`config.mk`:
```
export PLATFORM = ihp-sg13g2
export DESIGN_NAME = pack_sched
export DESIGN_NICKNAME = d
export VERILOG_FILES = /design/src/rtl/pack_sched.sv
export SDC_FILE = /design/constraint.sdc
export NUM_CORES = 1
export LEC_CHECK = 0
export ABC_AREA = 1
export BUFFER_PORTS_ARGS = -buffer_cell sg13g2_buf_2
export CAP_MARGIN = 20
export CELL_PAD_IN_SITES_DETAIL_PLACEMENT = 1
export CELL_PAD_IN_SITES_GLOBAL_PLACEMENT = 1
export CORE_MARGIN = 20
export CORE_UTILIZATION = 48
export DETAILED_ROUTE_END_ITERATION = 8
export PLACE_DENSITY_LB_ADDON = 0.1
export SYNTH_ARGS = -nofsm -noshare
export SYNTH_HDL_FRONTEND = slang
export SYNTH_SLANG_ARGS = --single-unit
```
`constraint.sdc`:
```
create_clock -name clk -period 2.1 [get_ports clk]
set_input_delay 0.21 -clock clk [delete_from_list [all_inputs] [get_ports clk]]
set_output_delay 0.21 -clock clk [all_outputs]
set_load 0.02 [all_outputs]
```
`src/rtl/pack_sched.sv`:
```
// Round-robin arbiter and sequencer in front of the shared posit packing stage:
// grants one of two requesters, tracks the packing latency and buffers packed words.
module pack_sched #(
  parameter int PACK_LAT   = 1,
  parameter int OBUF_DEPTH = 2,
  parameter int TAG_W      = 4
) (
  input  logic             clk,
  input  logic             rst,
  input  logic             req0_valid,
  output logic             req0_ready,
  input  logic [1:0]       req0_pre,
  input  logic [TAG_W-1:0] req0_tag,
  input  logic             req1_valid,
  output logic             req1_ready,
  input  logic [1:0]       req1_pre,
  input  logic [TAG_W-1:0] req1_tag,
  output logic             pk_sel,
  output logic [1:0]       pk_pre,
  input  logic [31:0]      pk_result,
  input  logic             flush,
  output logic             flush_done,
  output logic             out_valid,
  input  logic             out_ready,
  output logic [31:0]      out_data,
  output logic [1:0]       out_pre,
  output logic             out_src,
  output logic [TAG_W-1:0] out_tag,
  output logic             out_err
);

  localparam int CW = $clog2(OBUF_DEPTH + 1);
  localparam int PW = (OBUF_DEPTH > 1) ? $clog2(OBUF_DEPTH) : 1;
  localparam int EW = 1 + 1 + 2 + TAG_W + 32;

  typedef enum logic [1:0] {
    IDLE  = 2'd0,
    RUN   = 2'd1,
    DRAIN = 2'd2
  } state_t;

  state_t          state_reg, state_next;
  logic            rr_last_reg, rr_last_next;
  logic            live_reg;
  logic            flush_seen_reg, flush_seen_next;
  logic [CW-1:0]   credit_reg, credit_next;

  logic            any_valid, issue_ok, issue, grant;
  logic [1:0]      sel_pre;
  logic [TAG_W-1:0] sel_tag;

  logic            pv_reg [PACK_LAT];
  logic            ps_reg [PACK_LAT];
  logic            pe_reg [PACK_LAT];
  logic [1:0]      pp_reg [PACK_LAT];
  logic [TAG_W-1:0] pt_reg [PACK_LAT];
  logic            pipe_empty;

  logic [EW-1:0]   mem [OBUF_DEPTH];
  logic [PW-1:0]   wr_ptr_reg, rd_ptr_reg;
  logic [CW-1:0]   count_reg, count_next;
  logic            wr_en, pop, all_empty;
  logic [EW-1:0]   wr_word, head_word;

  // Arbitration: ready is combinational from the valids, gated by state and credit.
  always_comb begin
    any_valid  = req0_valid | req1_valid;
    issue_ok   = live_reg && (state_reg != DRAIN) && !flush && (credit_reg != '0);
    grant      = 1'b0;
    if (req0_valid && req1_valid) begin
      grant = ~rr_last_reg;
    end else if (req1_valid) begin
      grant = 1'b1;
    end
    issue      = issue_ok & any_valid;
    req0_ready = issue & ~grant;
    req1_ready = issue & grant;
    sel_pre    = grant ? req1_pre : req0_pre;
    sel_tag    = grant ? req1_tag : req0_tag;
    pk_sel     = issue & grant;
    pk_pre     = (issue && (sel_pre != 2'b11)) ? sel_pre : 2'b00;
    rr_last_next = issue ? grant : rr_last_reg;
  end

  // Tracking pipe mirrors the packing datapath latency.
  generate
    for (genvar gi = 0; gi < PACK_LAT; gi++) begin : g_pipe
      if (gi == 0) begin : g_head
        always_ff @(posedge clk or posedge rst) begin
          if (rst) begin
            pv_reg[0] <= 1'b0;
            ps_reg[0] <= 1'b0;
            pe_reg[0] <= 1'b0;
            pp_reg[0] <= 2'b00;
            pt_reg[0] <= '0;
          end else begin
            pv_reg[0] <= issue;
            ps_reg[0] <= grant;
            pe_reg[0] <= (sel_pre == 2'b11);
            pp_reg[0] <= sel_pre;
            pt_reg[0] <= sel_tag;
          end
        end
      end else begin : g_tail
        always_ff @(posedge clk or posedge rst) begin
          if (rst) begin
            pv_reg[gi] <= 1'b0;
            ps_reg[gi] <= 1'b0;
            pe_reg[gi] <= 1'b0;
            pp_reg[gi] <= 2'b00;
            pt_reg[gi] <= '0;
          end else begin
            pv_reg[gi] <= pv_reg[gi-1];
            ps_reg[gi] <= ps_reg[gi-1];
            pe_reg[gi] <= pe_reg[gi-1];
            pp_reg[gi] <= pp_reg[gi-1];
            pt_reg[gi] <= pt_reg[gi-1];
          end
        end
      end
    end
  endgenerate

  always_comb begin
    pipe_empty = 1'b1;
    for (int i = 0; i < PACK_LAT; i++) begin
      if (pv_reg[i]) pipe_empty = 1'b0;
    end
  end

  // Output FIFO; illegal-precision entries carry a zero word instead of pk_result.
  always_comb begin
    wr_en     = pv_reg[PACK_LAT-1];
    wr_word   = {pe_reg[PACK_LAT-1], ps_reg[PACK_LAT-1], pp_reg[PACK_LAT-1],
                 pt_reg[PACK_LAT-1], (pe_reg[PACK_LAT-1] ? 32'h0 : pk_result)};
    out_valid = (count_reg != '0);
    pop       = out_valid & out_ready;
    head_word = mem[rd_ptr_reg];
    {out_err, out_src, out_pre, out_tag, out_data} = out_valid ? head_word : '0;
    all_empty = pipe_empty && (count_reg == '0);

    count_next = count_reg;
    if (wr_en && !pop) begin
      count_next = count_reg + 1'b1;
    end else if (pop && !wr_en) begin
      count_next = count_reg - 1'b1;
    end

    credit_next = credit_reg;
    if (issue && !pop) begin
      credit_next = credit_reg - 1'b1;
    end else if (pop && !issue) begin
      credit_next = credit_reg + 1'b1;
    end
  end

  always_ff @(posedge clk) begin
    if (wr_en) mem[wr_ptr_reg] <= wr_word;
  end

  // Flow control FSM; flush_done fires once per flush assertion.
  always_comb begin
    state_next = state_reg;
    flush_done = 1'b0;
    unique case (state_reg)
      IDLE: begin
        if (flush) begin
          if (all_empty) begin
            flush_done = ~flush_seen_reg;
          end else begin
            state_next = DRAIN;
          end
        end else if (any_valid) begin
          state_next = RUN;
        end
      end
      RUN: begin
        if (flush) begin
          state_next = DRAIN;
        end else if (!any_valid && pipe_empty) begin
          state_next = IDLE;
        end
      end
      DRAIN: begin
        if (all_empty) begin
          flush_done = 1'b1;
          state_next = IDLE;
        end
      end
      default: state_next = IDLE;
    endcase

    flush_seen_next = flush_seen_reg;
    if (!flush) begin
      flush_seen_next = 1'b0;
    end else if (flush_done) begin
      flush_seen_next = 1'b1;
    end
  end

  // flush_seen resets high so a flush held through reset does not report a drain.
  always_ff @(posedge clk or posedge rst) begin
    if (rst) begin
      state_reg      <= IDLE;
      rr_last_reg    <= 1'b1;
      live_reg       <= 1'b0;
      flush_seen_reg <= 1'b1;
      credit_reg     <= CW'(OBUF_DEPTH);
      count_reg      <= '0;
      wr_ptr_reg     <= '0;
      rd_ptr_reg     <= '0;
    end else begin
      state_reg      <= state_next;
      rr_last_reg    <= rr_last_next;
      live_reg       <= 1'b1;
      flush_seen_reg <= flush_seen_next;
      credit_reg     <= credit_next;
      count_reg      <= count_next;
      if (wr_en) begin
        wr_ptr_reg <= (wr_ptr_reg == PW'(OBUF_DEPTH - 1)) ? '0 : wr_ptr_reg + 1'b1;
      end
      if (pop) begin
        rd_ptr_reg <= (rd_ptr_reg == PW'(OBUF_DEPTH - 1)) ? '0 : rd_ptr_reg + 1'b1;
      end
    end
  end

endmodule
```
`ihp-sg13g2_excerpts/config.mk`:
```
# From ihp-sg13g2/config.mk (excerpt)
# A value set with ?= is a default, which the design's own settings replace.
export DONT_USE_CELLS += \
sg13g2_lgcp_1 \
sg13g2_sighold \
sg13g2_slgcp_1 \
sg13g2_dfrbp_2
export MIN_ROUTING_LAYER    ?= Metal2
export MAX_ROUTING_LAYER    ?= Metal5
```
`ihp-sg13g2_excerpts/tech.lef`:
```
# From ihp-sg13g2/lef/sg13g2_tech.lef (excerpt)
LAYER Metal1
  TYPE ROUTING ;
  DIRECTION HORIZONTAL ;
  PITCH 0.42 ;
  WIDTH 0.16 ;
END Metal1
LAYER Metal2
  TYPE ROUTING ;
  DIRECTION VERTICAL ;
  PITCH 0.48 ;
  WIDTH 0.20 ;
END Metal2
LAYER Metal3
  TYPE ROUTING ;
  DIRECTION HORIZONTAL ;
  PITCH 0.42 ;
  WIDTH 0.20 ;
END Metal3
LAYER Metal4
  TYPE ROUTING ;
  DIRECTION VERTICAL ;
  PITCH 0.48 ;
  WIDTH 0.20 ;
END Metal4
LAYER Metal5
  TYPE ROUTING ;
  DIRECTION HORIZONTAL ;
  PITCH 0.42 ;
  WIDTH 0.20 ;
END Metal5
# From ihp-sg13g2/lef/sg13g2_stdcell.lef (excerpt)
SITE CoreSite
  CLASS CORE ;
  SIZE 0.48 BY 3.78 ;
END CoreSite
```
`ihp-sg13g2_excerpts/setRC.tcl`:
```
# From ihp-sg13g2/setRC.tcl (excerpt)
# kohm/um and pF/um, for estimates until the routed wires are extracted.
set_layer_rc -layer Metal2 -resistance 2.53519E-03 -capacitance 1.69121E-04
set_layer_rc -layer Metal3 -resistance 1.54329E-03 -capacitance 1.82832E-04
set_layer_rc -layer Metal4 -resistance 6.31424E-04 -capacitance 1.66454E-04
set_layer_rc -layer Metal5 -resistance 6.84051E-04 -capacitance 8.57431E-05
set_wire_rc -signal -resistance 2.07259E-03 -capacitance 1.73072E-04
set_wire_rc -clock -resistance 2.48603E-03 -capacitance 1.44812E-04
```
`ihp-sg13g2_excerpts/cells.lib`:
```
/* Parts of the Liberty data used for synthesis and timing (excerpt, values as in the source).
   Cells: for some kinds of gate, the type with the most total area after synthesis of run 1. It
   also covers part of the worst setup path after layout of run 1. Delay tables are given for some
   arcs of that path. Further tables are examples, with their first few index points only.
   Everything else is left out. */
/* ihp-sg13g2/lib/sg13g2_stdcell_typ_1p20V_25C.lib */
library (sg13g2_stdcell_typ_1p20V_25C) {
  delay_model : table_lookup;
  capacitive_load_unit (1,pf);
  leakage_power_unit : "1pW";
  time_unit : "1ns";
  voltage_unit : "1V";
  nom_temperature : 25;
  nom_voltage : 1.2;
  operating_conditions (sg13g2_stdcell_typ_1p20V_25C) {
    process : 1;
    temperature : 25;
    voltage : 1.2;
  }
  lu_table_template (TIMING_DELAY_7x7ds1) {
    variable_1 : input_net_transition;
    variable_2 : total_output_net_capacitance;
  }
  power_lut_template (passive_POWER_7x1ds1) {
    variable_1 : input_transition_time;
  }
  cell (sg13g2_buf_2) {
    area : 9.072;
    pin (X) {
      direction : "output";
      function : "A";
      timing () {
        related_pin : "A";
        timing_sense : positive_unate;
        timing_type : combinational;
        cell_rise (TIMING_DELAY_7x7ds1) {
          index_1 ("0.0186, 0.0966, 0.174, 0.3294, 0.6408, 1.263, 2.5074");
          index_2 ("0.001, 0.0468, 0.078, 0.1296, 0.216, 0.36, 0.6");
          values ( \
            "0.0560683, 0.126202, 0.169967, 0.241918, 0.362315, 0.562233, 0.895548", \
            "0.0935084, 0.164723, 0.20844, 0.280341, 0.400506, 0.601202, 0.934418", \
            "0.117733, 0.190429, 0.234213, 0.306203, 0.42641, 0.626761, 0.960431", \
            "0.152792, 0.229717, 0.272788, 0.344359, 0.46425, 0.664215, 0.997503", \
            "0.200937, 0.287749, 0.330368, 0.401223, 0.520785, 0.719891, 1.05289", \
            "0.26609, 0.368462, 0.411913, 0.48229, 0.601108, 0.800279, 1.13212", \
            "0.354724, 0.48041, 0.528316, 0.600564, 0.719995, 0.917843, 1.24889" \
          );
        }
      }
    }
    pin (A) {
      direction : "input";
      capacitance : 0.00261926;
    }
  }
  cell (sg13g2_dfrbpq_1) {
    area : 48.9888;
    cell_leakage_power : 510.516;
    pin (Q) {
      direction : "output";
      function : "IQ";
    }
    pin (CLK) {
      direction : "input";
      capacitance : 0.00276968;
      internal_power () {
        rise_power (passive_POWER_7x1ds1) {
          index_1 ("0.0186, 0.0966, 0.174");
          values ( \
            "0.0110468, 0.0106605, 0.0106869" \
          );
        }
      }
    }
    pin (D) {
      direction : "input";
      capacitance : 0.00141962;
    }
    pin (RESET_B) {
      direction : "input";
      capacitance : 0.00508666;
    }
    ff (IQ,IQN) {
      clear : "RESET_B'";
      clocked_on : "CLK";
      next_state : "D";
    }
  }
  cell (sg13g2_inv_1) {
    area : 5.4432;
    pin (Y) {
      direction : "output";
      function : "!(A)";
      timing () {
        related_pin : "A";
        timing_sense : negative_unate;
        timing_type : combinational;
        cell_fall (TIMING_DELAY_7x7ds1) {
          index_1 ("0.0186, 0.0966, 0.174, 0.3294, 0.6408, 1.263, 2.5074");
          index_2 ("0.001, 0.0234, 0.039, 0.0648, 0.108, 0.18, 0.3");
          values ( \
            "0.0198838, 0.0721482, 0.106608, 0.163526, 0.258838, 0.417664, 0.68239", \
            "0.0396842, 0.11785, 0.155482, 0.21366, 0.309006, 0.467732, 0.732414", \
            "0.0504068, 0.151895, 0.196172, 0.259858, 0.357974, 0.517016, 0.781368", \
            "0.0639681, 0.20284, 0.259958, 0.33725, 0.447722, 0.613551, 0.87889", \
            "0.0825663, 0.278092, 0.355484, 0.457674, 0.59548, 0.788178, 1.07181", \
            "0.10692, 0.382434, 0.493138, 0.633677, 0.820791, 1.06594, 1.40599", \
            "0.138582, 0.518518, 0.678865, 0.883179, 1.1421, 1.4823, 1.92415" \
          );
        }
      }
    }
    pin (A) {
      direction : "input";
      capacitance : 0.00286745;
    }
  }
  cell (sg13g2_mux2_1) {
    area : 18.144;
    cell_leakage_power : 246.339;
    pin (X) {
      direction : "output";
      function : "(!S*A0)+(S*A1)";
    }
    pin (A0) {
      direction : "input";
      capacitance : 0.00278055;
    }
    pin (A1) {
      direction : "input";
      capacitance : 0.00288461;
    }
    pin (S) {
      direction : "input";
      capacitance : 0.00505031;
    }
  }
  cell (sg13g2_nand2_1) {
    area : 7.2576;
    pin (Y) {
      direction : "output";
      function : "!(A*B)";
      timing () {
        related_pin : "A";
        timing_sense : negative_unate;
        timing_type : combinational;
        cell_rise (TIMING_DELAY_7x7ds1) {
          index_1 ("0.0186, 0.0966, 0.174, 0.3294, 0.6408, 1.263, 2.5074");
          index_2 ("0.001, 0.0234, 0.039, 0.0648, 0.108, 0.18, 0.3");
          values ( \
            "0.022718, 0.0868603, 0.130096, 0.20142, 0.320847, 0.520133, 0.85146", \
            "0.0437056, 0.129513, 0.174291, 0.246105, 0.365471, 0.565524, 0.89649", \
            "0.0541793, 0.163308, 0.213434, 0.287968, 0.407899, 0.606988, 0.938816", \
            "0.0673349, 0.215685, 0.278617, 0.36541, 0.493274, 0.695091, 1.0268", \
            "0.0822709, 0.29173, 0.37664, 0.49014, 0.644312, 0.865312, 1.20561", \
            "0.0964593, 0.388683, 0.511224, 0.665425, 0.871485, 1.1448, 1.53076", \
            "0.10454, 0.507495, 0.681373, 0.905076, 1.19194, 1.56387, 2.05647" \
          );
        }
      }
    }
    pin (A) {
      direction : "input";
      capacitance : 0.00288593;
    }
    pin (B) {
      direction : "input";
      capacitance : 0.00297812;
    }
  }
  cell (sg13g2_o21ai_1) {
    area : 9.072;
    cell_leakage_power : 126.64;
    pin (Y) {
      direction : "output";
      function : "!((A1+A2)*B1)";
    }
    pin (A1) {
      direction : "input";
      capacitance : 0.00337155;
    }
    pin (A2) {
      direction : "input";
      capacitance : 0.0033406;
    }
    pin (B1) {
      direction : "input";
      capacitance : 0.00320963;
    }
  }
}
```
Word level (Yosys, flattened, before mapping)
Memory sizes are Yosys's and may differ from the RTL's.
Cells that the tools add are included.
- reduce and logical (&&, ||, !) cells: 23
- equal/unequal tests: 10
- add/sub/neg operators: 6
- bitwise operators: 8
- mux-type cells: 29
- operators by type and width (operator ; number):
    40-bit 2-to-1 mux ; 1
    32-bit 2-to-1 mux ; 1
    2-bit 2-to-1 mux ; 12
    1-bit 2-to-1 mux ; 12
    1-bit logical AND ; 11
    3-bit != test, second input constant ; 3
    2-bit nonzero test ; 4
    2-bit != test, second input constant ; 3
    2-bit one-hot mux with 3 select lines ; 1
    1-bit logical NOT ; 5
    2-bit by 1-bit adder with 2-bit output, second input constant ; 2
    1-bit bitwise AND ; 4
    2-bit == test, second input constant ; 2
    2-bit logical NOT ; 2
    4-bit 2-to-1 mux ; 1
    4-bit AND reduction ; 1
    2-bit by 1-bit subtractor with 2-bit output, second input constant ; 2
    1-bit NOT ; 3
    1-bit adder, second input constant ; 2
    2-bit by 1-bit == test with 1-bit output, second input constant ; 1
    2-bit by 1-bit != test with 1-bit output, second input constant ; 1
    1-bit one-hot mux with 2 select lines ; 1
    1-bit OR ; 1
- logic and storage cells: 90
- input bits: 50
- output and inout bits: 47
- flip-flop bits (word level): 20
- RAM bits: 80
- memories kept: 1
- memories (name ; words ; bits a word ; rd ports ; clocked after memory_dff ; wr ports ; RTL line ; text):
    mem ; 2 ; 40 ; 1 ; 0 ; 1 ; 59 ; logic [EW-1:0] mem [OBUF_DEPTH];

Logic depth before layout (Yosys ltp)
Gate-level depths: netlist of run 1.
- word-level depth: 9
- mapped depth: 9
- gate-level depth less buffers: 8

Worst setup path after synthesis of run 1
OpenSTA, ideal clock, no wires.
- path kind: input to output
- start point: input flush
- end point: output req1_ready
- arrival time: 868 ps
- cell stages on the path: 6
- path slack: 1022 ps
- required time: 1890 ps
- cell sequence: inv_1 -> nand2_1 -> nor2_1 -> nand2_2 -> nor2_1 -> buf_1
- cells in the longest elaborated chain, start to end: 5
- RTL lines (element ; RTL line ; text):
    start, declared ; 21 ; input logic flush,
    1-bit logical NOT ; -- ;
    1-bit logical AND (2 in a row) ; 68 ; issue_ok = live_reg && (state_reg != DRAIN) && !flush && (credit_reg != '0);
    1-bit bitwise AND ; 75 ; issue = issue_ok & any_valid;
    1-bit bitwise AND ; -- ;
    end, declared ; 15 ; output logic req1_ready,
Every way passes these cells.

Worst setup path in the final report of run 1
- start point: register count_reg[1]
- end point: output out_err
- cells in the longest elaborated chain, start to end: 2
- RTL lines (element ; RTL line ; text):
    start, declared ; 61 ; logic [CW-1:0] count_reg, count_next;
    start signal, assigned ; 218 ; count_reg <= count_next;
    2-bit nonzero test ; 136 ; out_valid = (count_reg != '0);
    40-bit 2-to-1 mux ; 139 ; {out_err, out_src, out_pre, out_tag, out_data} = out_valid ? head_word : '0;
    end, declared ; 29 ; output logic out_err
Every way passes these cells.

Use of the excerpt's cells after synthesis of run 1
- instances and area (cell ; number ; total area (sq um)):
    dfrbpq_1 ; 100 ; 4898.9
    mux2_1 ; 44 ; 798.3
    o21ai_1 ; 86 ; 780.2
    nand2_1 ; 64 ; 464.5
    inv_1 ; 55 ; 299.4
    buf_2 ; 23 ; 208.7
    other types (19) ; 127 ; 1192.1
    total ; 499 ; 8642.0

Worst setup path after layout of run 1, arc by arc
Extracted parasitics: loads include the wires, and delays are computed at the effective capacitance, not at the whole load.
- path kind: register to output
- clock arrival at the launching flip-flop: 0.3280 ns
- arc by arc (cell ; timing arc ; edges ; wire delay to the input (ns) ; input slew (ns) ; load (pF) ; cell delay (ns)):
    dfrbpq_1 ; CLK->Q ; rise->rise ; 0.0000 ; 0.0359 ; 0.0229 ; 0.2284
    inv_1 ; A->Y ; rise->fall ; 0.0002 ; 0.0995 ; 0.0036 ; 0.0492
    nand2_1 ; A->Y ; fall->rise ; 0.0000 ; 0.0321 ; 0.0070 ; 0.0446
    buf_1 ; A->X ; rise->rise ; 0.0000 ; 0.0430 ; 0.0452 ; 0.1861
    buf_1 ; A->X ; rise->rise ; 0.0008 ; 0.1889 ; 0.0332 ; 0.2007
    buf_1 ; A->X ; rise->rise ; 0.0011 ; 0.1418 ; 0.0386 ; 0.2040
    o21ai_1 ; B1->Y ; rise->fall ; 0.0002 ; 0.1626 ; 0.0045 ; 0.0813
    a21oi_1 ; B1->Y ; fall->rise ; 0.0000 ; 0.0611 ; 0.0081 ; 0.1029
    buf_2 ; A->X ; rise->rise ; 0.0001 ; 0.0955 ; 0.0253 ; 0.1305
- arrival time: 1.5588 ns
- required time: 1.8900 ns
- path slack: 0.3312 ns

==> flow_summary.ini, run 1 <==
[outcome]
violations = fanout limit
status = complete, but fails checks

[global_routing]
antenna_found_initial = 0
grt_pass1_wl_mm = 26.6
grt-ovfl-total = 0
grt_pass1_vias = 4069
grt_max_degree = 17
track_usage_pct = 7.54

[die]
initial_core_util_pct = 50.2
coreArea_um2 = 17200
die_h_um = 174
well_tap_count = 0
die-area_um2 = 30300
placementRows = 34
ios = 97
die_width_um = 174

[min_path]
hold_path.class = in2reg
min-delay-start = flush

[worst_setup_path]
critPathLaunchType = register
critPathKind = reg2out
ff2ff_path_depth = 7
rrSetupSlack_ps = 760
endpoint = out_err
startpoint = count_reg[1]
critPathArrivalTime_ps = 1560
regToRegEndpoint = mem[0][22]
path_max_fanout = 8
r2r_start = pv_reg
worstPathRequired_ps = 1890
worstSetupEndpointType = output pin

[cts]
clkLatencyLatePin_ps = 330
cts_buffers = 17
htreeDepth = 4
ctsRootBufferMaster = buf_4
clk_pin_slew_ps = 40
clock-sinks = 100
max-clock-path-buffers = 2
postCtsSetupRepairBufs = 0
cts_tree = built
hold_buffers = 0
cts_resized = 0

[placed_design]
port_buffers = 96
gp_congestion = 0.532
dp_cells = 684
hpwl_mm = 13.5

[drt]
wl_metal4_um = 57
drc_errors = 0
first_pass_iters = 4
routed_wirelength_mm = 17.0
wl_per_cell_um = 23.8
ant_nets = 0
num_vias = 3710
wl_metal3_mm = 6.89
wl_metal2_mm = 10.0
viasPerCell = 5.20
drt_iter0_markers = 134

[layout]
stdcell_count = 713
diodes = 0
utilization_pct = 61.4
num-nets-final = 753
largest_reg_flops = 80
area_growth_pct = 22.2
multiInputGateArea_um2 = 3100
drive_gt1_share_pct = 17.5
fill_cells = 1148
final-seq-area_um2 = 4900

[synth]
yosysSeqAreaShare_pct = 56.7
synth_cell_types = 25
synth_area_leaders = dfrbpq_1 57%, mux2_1 9.2%, o21ai_1 9.0%
netlist_area_um2 = 8640
synth_top_area_share_pct = 56.7
synth_top_area_cell = dfrbpq_1
syn_area_per_cell_um2 = 17.3
synth_common_cells = 100 x dfrbpq_1, 86 x o21ai_1, 64 x nand2_1, 55 x inv_1, 44 x mux2_1
synth_seq_cells = 100
syn-instance-count = 499
synth_ff_type = dfrbpq_1
ys_warn_count = 1
yosysMostFrequentCell = dfrbpq_1

[sta]
fin_setup_tns_ps = 0
fin_crit_ps = 1770
finalMaxSlewViolations = 0
hold_viol_final = 0
fin_crit_sh_pct = 84.2
slew_headroom_pct = 88.2
setup_viol = 0
timing.hold.ws_ps = 36.5
max_freq_mhz = 565
worst_clock_skew_ps = 5.65
rsz0062_at_grt = no
drv_fanout = 1
tightest_slew_ps = 296

[pwr]
total_power_uw = 7600
power_density_nw_per_um2 = 720
leakage_uw = 0.401
vdd_drop_max_v = 0.00587

[flow_run]
maxCapViolCount = 0
metrics by stage:
stage          instance area, um2  setup slack, ps
6_report                    10600              331
5_1_grt                     10600              189
4_1_cts                     10600              287
3_5_place_dp                10100              649
3_3_place_gp                10100              704
2_1_floorplan                9220             1020
where the power goes:
| group | internal [uW] | total, uW | switching [uW] |
|---|---|---|---|
| Combinational | 1030 | 2550 | 1530 |
| Clock | 592 | 1070 | 475 |
| Sequential | 3740 | 3980 | 248 |
placed cells by master (no fill, tap or decap):
cell      count
a21oi_1      41
nor3_1        2
xnor2_1       5
buf_8        16
inv_2         2
buf_4         1
nand2_2       2
nor2b_2       1
nor3_2        2
o21ai_1      86
nor2b_1      33
dfrbpq_1    100
nand2b_2      1
nand4_1       1
tiehi        81
mux2_1       44
inv_1        67
nand2b_1      4
nor2_1       11
buf_2        97
nand3_1       7
buf_1        41
nor2_2        1
xor2_1        1
nand2_1      64
inv_4         2
cell type report:
| class | instances | share of cell area (%) |
|---|---|---|
| multi-input cells | 306 | 29.4 |
| clock inverters | 12 | 0.619 |
| flip-flops and latches | 100 | 46.4 |
| repair buffers | 138 | 11.2 |
| inverters | 59 | 3.18 |
| clock buffers | 17 | 3.71 |
| tie cells | 81 | 5.57 |
worst min-delay path by stage:
stage,endpoint,cells past startpoint
2_1_floorplan,wr_ptr_reg,1
3_3_place_gp,mem[0][33],2
3_5_place_dp,wr_ptr_reg,1
4_1_cts,flush_seen_reg,2
5_1_grt,flush_seen_reg,2
6_report,flush_seen_reg,2
cell families (layout without fill, tap and decap cells):
kind of cell,Yosys count,count (layout),share of synthesized area (%)
XOR/XNOR,6,6,1.01
flip-flops,100,100,56.7
AO/OA/AOI/OAI,127,127,13.3
AND/OR/NAND/NOR,129,129,12.3
multiplexers,44,44,9.24
other,1,81,0.0840
buffers and inverters,92,226,7.33
worst max-delay path, cell delays in order, from the launching register on:
cell and delay [ps]:
dfrbpq_1 230, inv_1 50, nand2_1 40, buf_1 190
buf_1 200, buf_1 200, o21ai_1 80, a21oi_1 100
buf_2 130
per-layer routing:
metal,track usage [%],part of all wire [%],vias to the layer above
Metal4,0,0.34,0
Metal2,20.1,59,1664
Metal3,11.2,41,17
Metal1,-,-,2029
Metal5,0,0,-
No activity file was read; power rests on OpenSTA's default activity.
==> run 2: changes to the inputs <==
Settings changed: CORE_UTILIZATION 48 to 40.
Clock period 2.1 ns to 1.42 ns, I/O delays scaled along.
==> run 2 against run 1 <==
  * The flow still finishes with violations (fanout limit)
  * Utilization shrank 8.2 points
  * Clock power is 140% higher
  * Clock-buffer cell count stayed put
  * Via count up 1.6%
  * Sequential cell count unchanged
  * Register-to-register slack worse by 520 ps
  * Final area grew 5.8%
  * Non-clock buffer count rose by 17
  * Worst setup slack got worse by 260 ps
  * Critical endpoint is now pk_pre[1]
  * Largest power group unchanged
==> flow_summary.ini, run 2 (same netlist as run 1, synthesis figures left out) <==
[outcome]
status = complete, but fails checks
violations = fanout limit

[worst_setup_path]
worstPathRequired_ps = 1280
cpPeakStageDelay_ps = 200
critPathLaunchType = register
worst_path_max_delay_cell = buf_1
worstSetupEndpointType = output pin
crit_path_cell_trace = o21ai_1, buf_1, o21ai_1, nor3_2, buf_2
critPathKind = reg2out
path_max_fanout = 6
crit_path_frequent_cell = o21ai_1
critPathArrivalTime_ps = 1210

[pwr]
clock_power_share_pct = 20.5
leakage_uw = 0.620
vdd_drop_max_v = 0.00968
p_seq_share_pct = 47.7
power_density_nw_per_um2 = 1110
p_sw_uw = 3470
power_switching_share_pct = 28.0
internal_power_uw = 8910
combPwrFrac_pct = 31.8

[sta]
finalMaxSlewViolations = 0
tightest_slew_ps = 279
max_freq_mhz = 740
fin_crit_ps = 1350
finalWorstSetupSlack_ps = 69.2
timing.hold.ws_ps = 39.3
hold_viol_final = 0
drv_fanout = 1
slew_headroom_pct = 88.9
fin_setup_tns_ps = 0
setup_viol = 0
worst_clock_skew_ps = 3.07
fin_crit_sh_pct = 95.1

[drt]
drc_errors = 0
drt_iter0_markers = 107
first_pass_iters = 4
num_vias = 3770
routed_wirelength_mm = 17.3
wl_metal4_um = 42
wl_metal3_mm = 7.60
ant_nets = 0
wl_per_cell_um = 23.7
wl_metal2_mm = 9.64
viasPerCell = 5.16
maxUsedRoutingLayer = Metal4

[layout]
num-nets-final = 770
drive_gt1_share_pct = 20.4
utilization_pct = 53.1
stdcell_area_um2 = 11200
layout_common_cells = 110 x buf_2, 100 x dfrbpq_1, 86 x o21ai_1
fill_cells = 1418
area_growth_pct = 29.2
largest_reg_flops = 80
layout_commonest_cell = buf_2
diodes = 0

[cts]
ctsRootBufferMaster = buf_8
htreeDepth = 4
max-clock-path-buffers = 2
clk_pin_slew_ps = 30
cts_buffers = 17
cts_tree = built
clock-sinks = 100
clkLatencyLatePin_ps = 290

[global_routing]
grt_pass1_wl_mm = 26.8
grt_pass1_vias = 4123
grt-ovfl-total = 0
grt_max_degree = 17
track_usage_pct = 6.81
antenna_found_initial = 0

[die]
ios = 97
placementRows = 38
coreArea_um2 = 21000
well_tap_count = 0
die_width_um = 187
initial_core_util_pct = 41.1
die_h_um = 187
die-area_um2 = 35000

[min_path]
hold_path.class = in2reg

[placed_design]
hpwl_mm = 13.5
placed_area_um2 = 10300
gp_congestion = 0.528
port_buffers = 96
dp_slack_ps = 234

[flow_run]
maxCapViolCount = 0
[run 2: cell types whose count changed in the layout (fill, tap and decap cells not counted), moves of 2 or more]
cell	change
buf_2	+13
nor2_1	-2
buf_8	-11
nand2_1	-2
buf_16	+16
nor2_2	+2
nand2_2	+2
buf_1	-3
[run 2: timing repair]
| item | CTS | global route |
|---|---|---|
| pin swaps | 0 | 2 |
| hold buffers | 1 | 0 |
| gates resized for setup | 2 | 12 |
| setup buffers | 0 | 4 |
| endpoints found under the setup margin | 27 | 34 |
| endpoints found under the hold margin | 1 | 0 |
[run 2: power by group through the flow]
stage | Clock (uW) | Sequential [uW] | Combinational (uW)
global placement | 0 | 5910 | 3820
detailed placement | 0 | 5950 | 3930
finish | 2540 | 5910 | 3940
global route | 2690 | 6010 | 4400
CTS | 2590 | 5920 | 3970
floorplan | 0 | 5810 | 2510
[run 2: routing by layer]
metal / up-vias / GRT usage (%)
Metal1: 2080 / -
Metal2: 1678 / 17.1
Metal3: 12 / 10.8
Metal4: 0 / 0
Metal5: - / 0
[run 2: worst paths after layout]
kind,from,end,slack [ps],depth (start not counted)
max,rr_last_reg,pk_pre[1],70,5
min,req0_tag[2],pt_reg[2],40,2
max reg2reg,pv_reg,mem[0][16],240,6
min reg2reg,pt_reg[2],mem[0][34],290,2
max in group asynchronous,rst,ps_reg,920,3
min in group asynchronous,rst,pe_reg,260,2
[run 2: area by class of cell]
cell class                      instances  area [um2]  share of cell area (%)
Clock inverter                         12        65.3                   0.585
Clock buffer                           17         749                    6.71
Inverter                               59         337                    3.02
Tie cell                               81         588                    5.26
Sequential cell                       100        4900                    43.9
Multi-Input combinational cell        306        3120                    27.9
Timing Repair Buffer                  155        1410                    12.7
[run 2: critical path, delay by kind of cell, from the launching register on]
kind	cells	cell delay, ps
AOI/OAI and AO/OA	2	290
buffers and inverters	2	330
DFF	1	180
and+or+nand+nor	1	110
[run 2: through the flow]
| stage | instances | total power [uW] |
|---|---|---|
| 2_1_floorplan | 579 | 8320 |
| 6_report | 730 | 12400 |
| 5_1_grt | 730 | 13100 |
| 4_1_cts | 726 | 12500 |
| 3_5_place_dp | 696 | 9880 |
| 3_3_place_gp | 696 | 9740 |
==> run 3: changes to the inputs <==
Settings changed: RECOVER_POWER set to 50.
==> run 3 against run 2 <==
  * Register-to-register slack got worse by 50 ps
  * Sequential cell count is the same
  * The run still ends with fanout limit unresolved
  * Sequential power about the same
  * Routed wire length about the same
  * Clock power about the same
  * Via count increased by 0.45%
  * Non-clock buffer count stayed put
  * Hold slack barely moved
  * Highest routed layer unchanged
==> flow_summary.ini, run 3 (same netlist as run 1, synthesis figures left out) <==
[worst_setup_path]
rrSetupSlack_ps = 190
worstSetupEndpointType = output pin
crit_path_frequent_cell = o21ai_1
ff2ff_path_depth = 4
critPathKind = reg2out
cp_top_family = buffers and inverters
worstPathRequired_ps = 1280
critPathArrivalTime_ps = 1210
crit_path_cell_trace = o21ai_1, buf_1, o21ai_1, nor3_2, buf_2
critPathLaunchType = register
path_buf_inv = 2
worst-path-stages = 5
cpPeakStageDelay_ps = 200
worst_path_max_delay_cell = buf_1
regToRegEndpoint = mem[1][20]
path_max_fanout = 6
r2r_start = pv_reg

[die]
placementRows = 38
die-area_um2 = 35000
die_h_um = 187
die_width_um = 187
initial_core_util_pct = 41.1
well_tap_count = 0
ios = 97
coreArea_um2 = 21000

[layout]
stdcell_count = 730
layout_common_cells = 105 x buf_2, 100 x dfrbpq_1, 86 x o21ai_1
largest_reg_flops = 80
num-nets-final = 770
layout_commonest_cell = buf_2
drive_gt1_share_pct = 19.2
diodes = 0
area_growth_pct = 28.8

[sta]
drv_fanout = 1
timing.hold.ws_ps = 39.4
slew_headroom_pct = 88.9
fin_crit_sh_pct = 95.1
hold_viol_final = 0
max_freq_mhz = 740
setup_viol = 0
finalMaxSlewViolations = 0
worst_clock_skew_ps = 2.98
fin_setup_tns_ps = 0
tightest_slew_ps = 277
finalWorstSetupSlack_ps = 69.0
fin_crit_ps = 1350

[drt]
routed_wirelength_mm = 17.3
ant_nets = 0
wl_per_cell_um = 23.7
viasPerCell = 5.19
drt_iter0_markers = 80
first_pass_iters = 4
drc_errors = 0
num_vias = 3787

[cts]
clkLatencyLatePin_ps = 290
htreeDepth = 4
ctsRootBufferMaster = buf_8
max-clock-path-buffers = 2
clk_pin_slew_ps = 30
clock-sinks = 100
cts_buffers = 17
cts_tree = built

[outcome]
violations = fanout limit
status = complete, but fails checks

[placed_design]
dp_cells = 696
port_buffers = 96
hpwl_mm = 13.5
gp_congestion = 0.528
dp_slack_ps = 234

[pwr]
vdd_drop_max_v = 0.0126
total_power_uw = 12400
power_density_nw_per_um2 = 1110
leakage_uw = 0.621

[global_routing]
grt_max_degree = 17
antenna_found_initial = 0
grt_pass1_vias = 4123
track_usage_pct = 6.81
grt_pass1_wl_mm = 26.8
grt-ovfl-total = 0

[min_path]
min-delay-start = req0_tag[2]
hold_depth = 2
holdPathEnd = pt_reg[2]
hold_path.class = in2reg

[flow_run]
maxCapViolCount = 0
## run 3: cell count changes in the layout (fill, tap and decap cells not counted)
cell / previous run / this run
nand2_1: 62 / 63
buf_4: 2 / 1
buf_2: 110 / 105
buf_1: 38 / 45
nor2b_2: 1 / 0
nor2b_1: 33 / 34
nand2_2: 4 / 3
buf_8: 5 / 4
## run 3: layer usage
metal | track usage (%) | wire (um) | vias up
Metal1 | - | - | 2081
Metal2 | 17.1 | 9650 | 1691
Metal3 | 10.8 | 7580 | 15
Metal4 | 0 | 44 | 0
Metal5 | 0 | 0 | -
## run 3: area by class of cell
type	instances	area, um2
repair buffers	155	1380
multi-input cells	306	3110
tie cells	81	588
flip-flops and latches	100	4900
clock buffers	17	749
inverters	59	337
fillers	1423	9900
clock inverters	12	65.3
## run 3: where the power goes
group	internal, uW	switching [uW]
combinational	1650	2270
sequential	5530	377
clock	1710	821
total	8900	3470
## run 3: what timing repair did
| action | 4_1_cts | 5_1_grt |
|---|---|---|
| hold endpoints to repair | 1 | 0 |
| hold buffers | 1 | 0 |
| setup endpoints to repair | 27 | 34 |
| setup buffers | 0 | 4 |
| pin swaps | 0 | 2 |
| gates resized for setup | 2 | 12 |
## run 3: how the worst max path moves through the flow
stage / startpoint / end / slack (ps)
after global routing: count_reg[1] / out_data[23] / -5
after global placement: rd_ptr_reg / out_data[8] / 310
after detailed placement: pv_reg / mem[0][16] / 230
after CTS: count_reg[0] / out_data[23] / 8
final: rr_last_reg / pk_pre[1] / 70
after floorplan: state_reg[1] / req1_ready / 440
## run 3: per-stage QoR
stage                     instance area, um2  util (%)
final                                  11100      52.9
after global routing                   11100      52.9
after CTS                              11100      52.8
after detailed placement               10300      48.8
after global placement                 10300      48.8
after floorplan                         9220         -
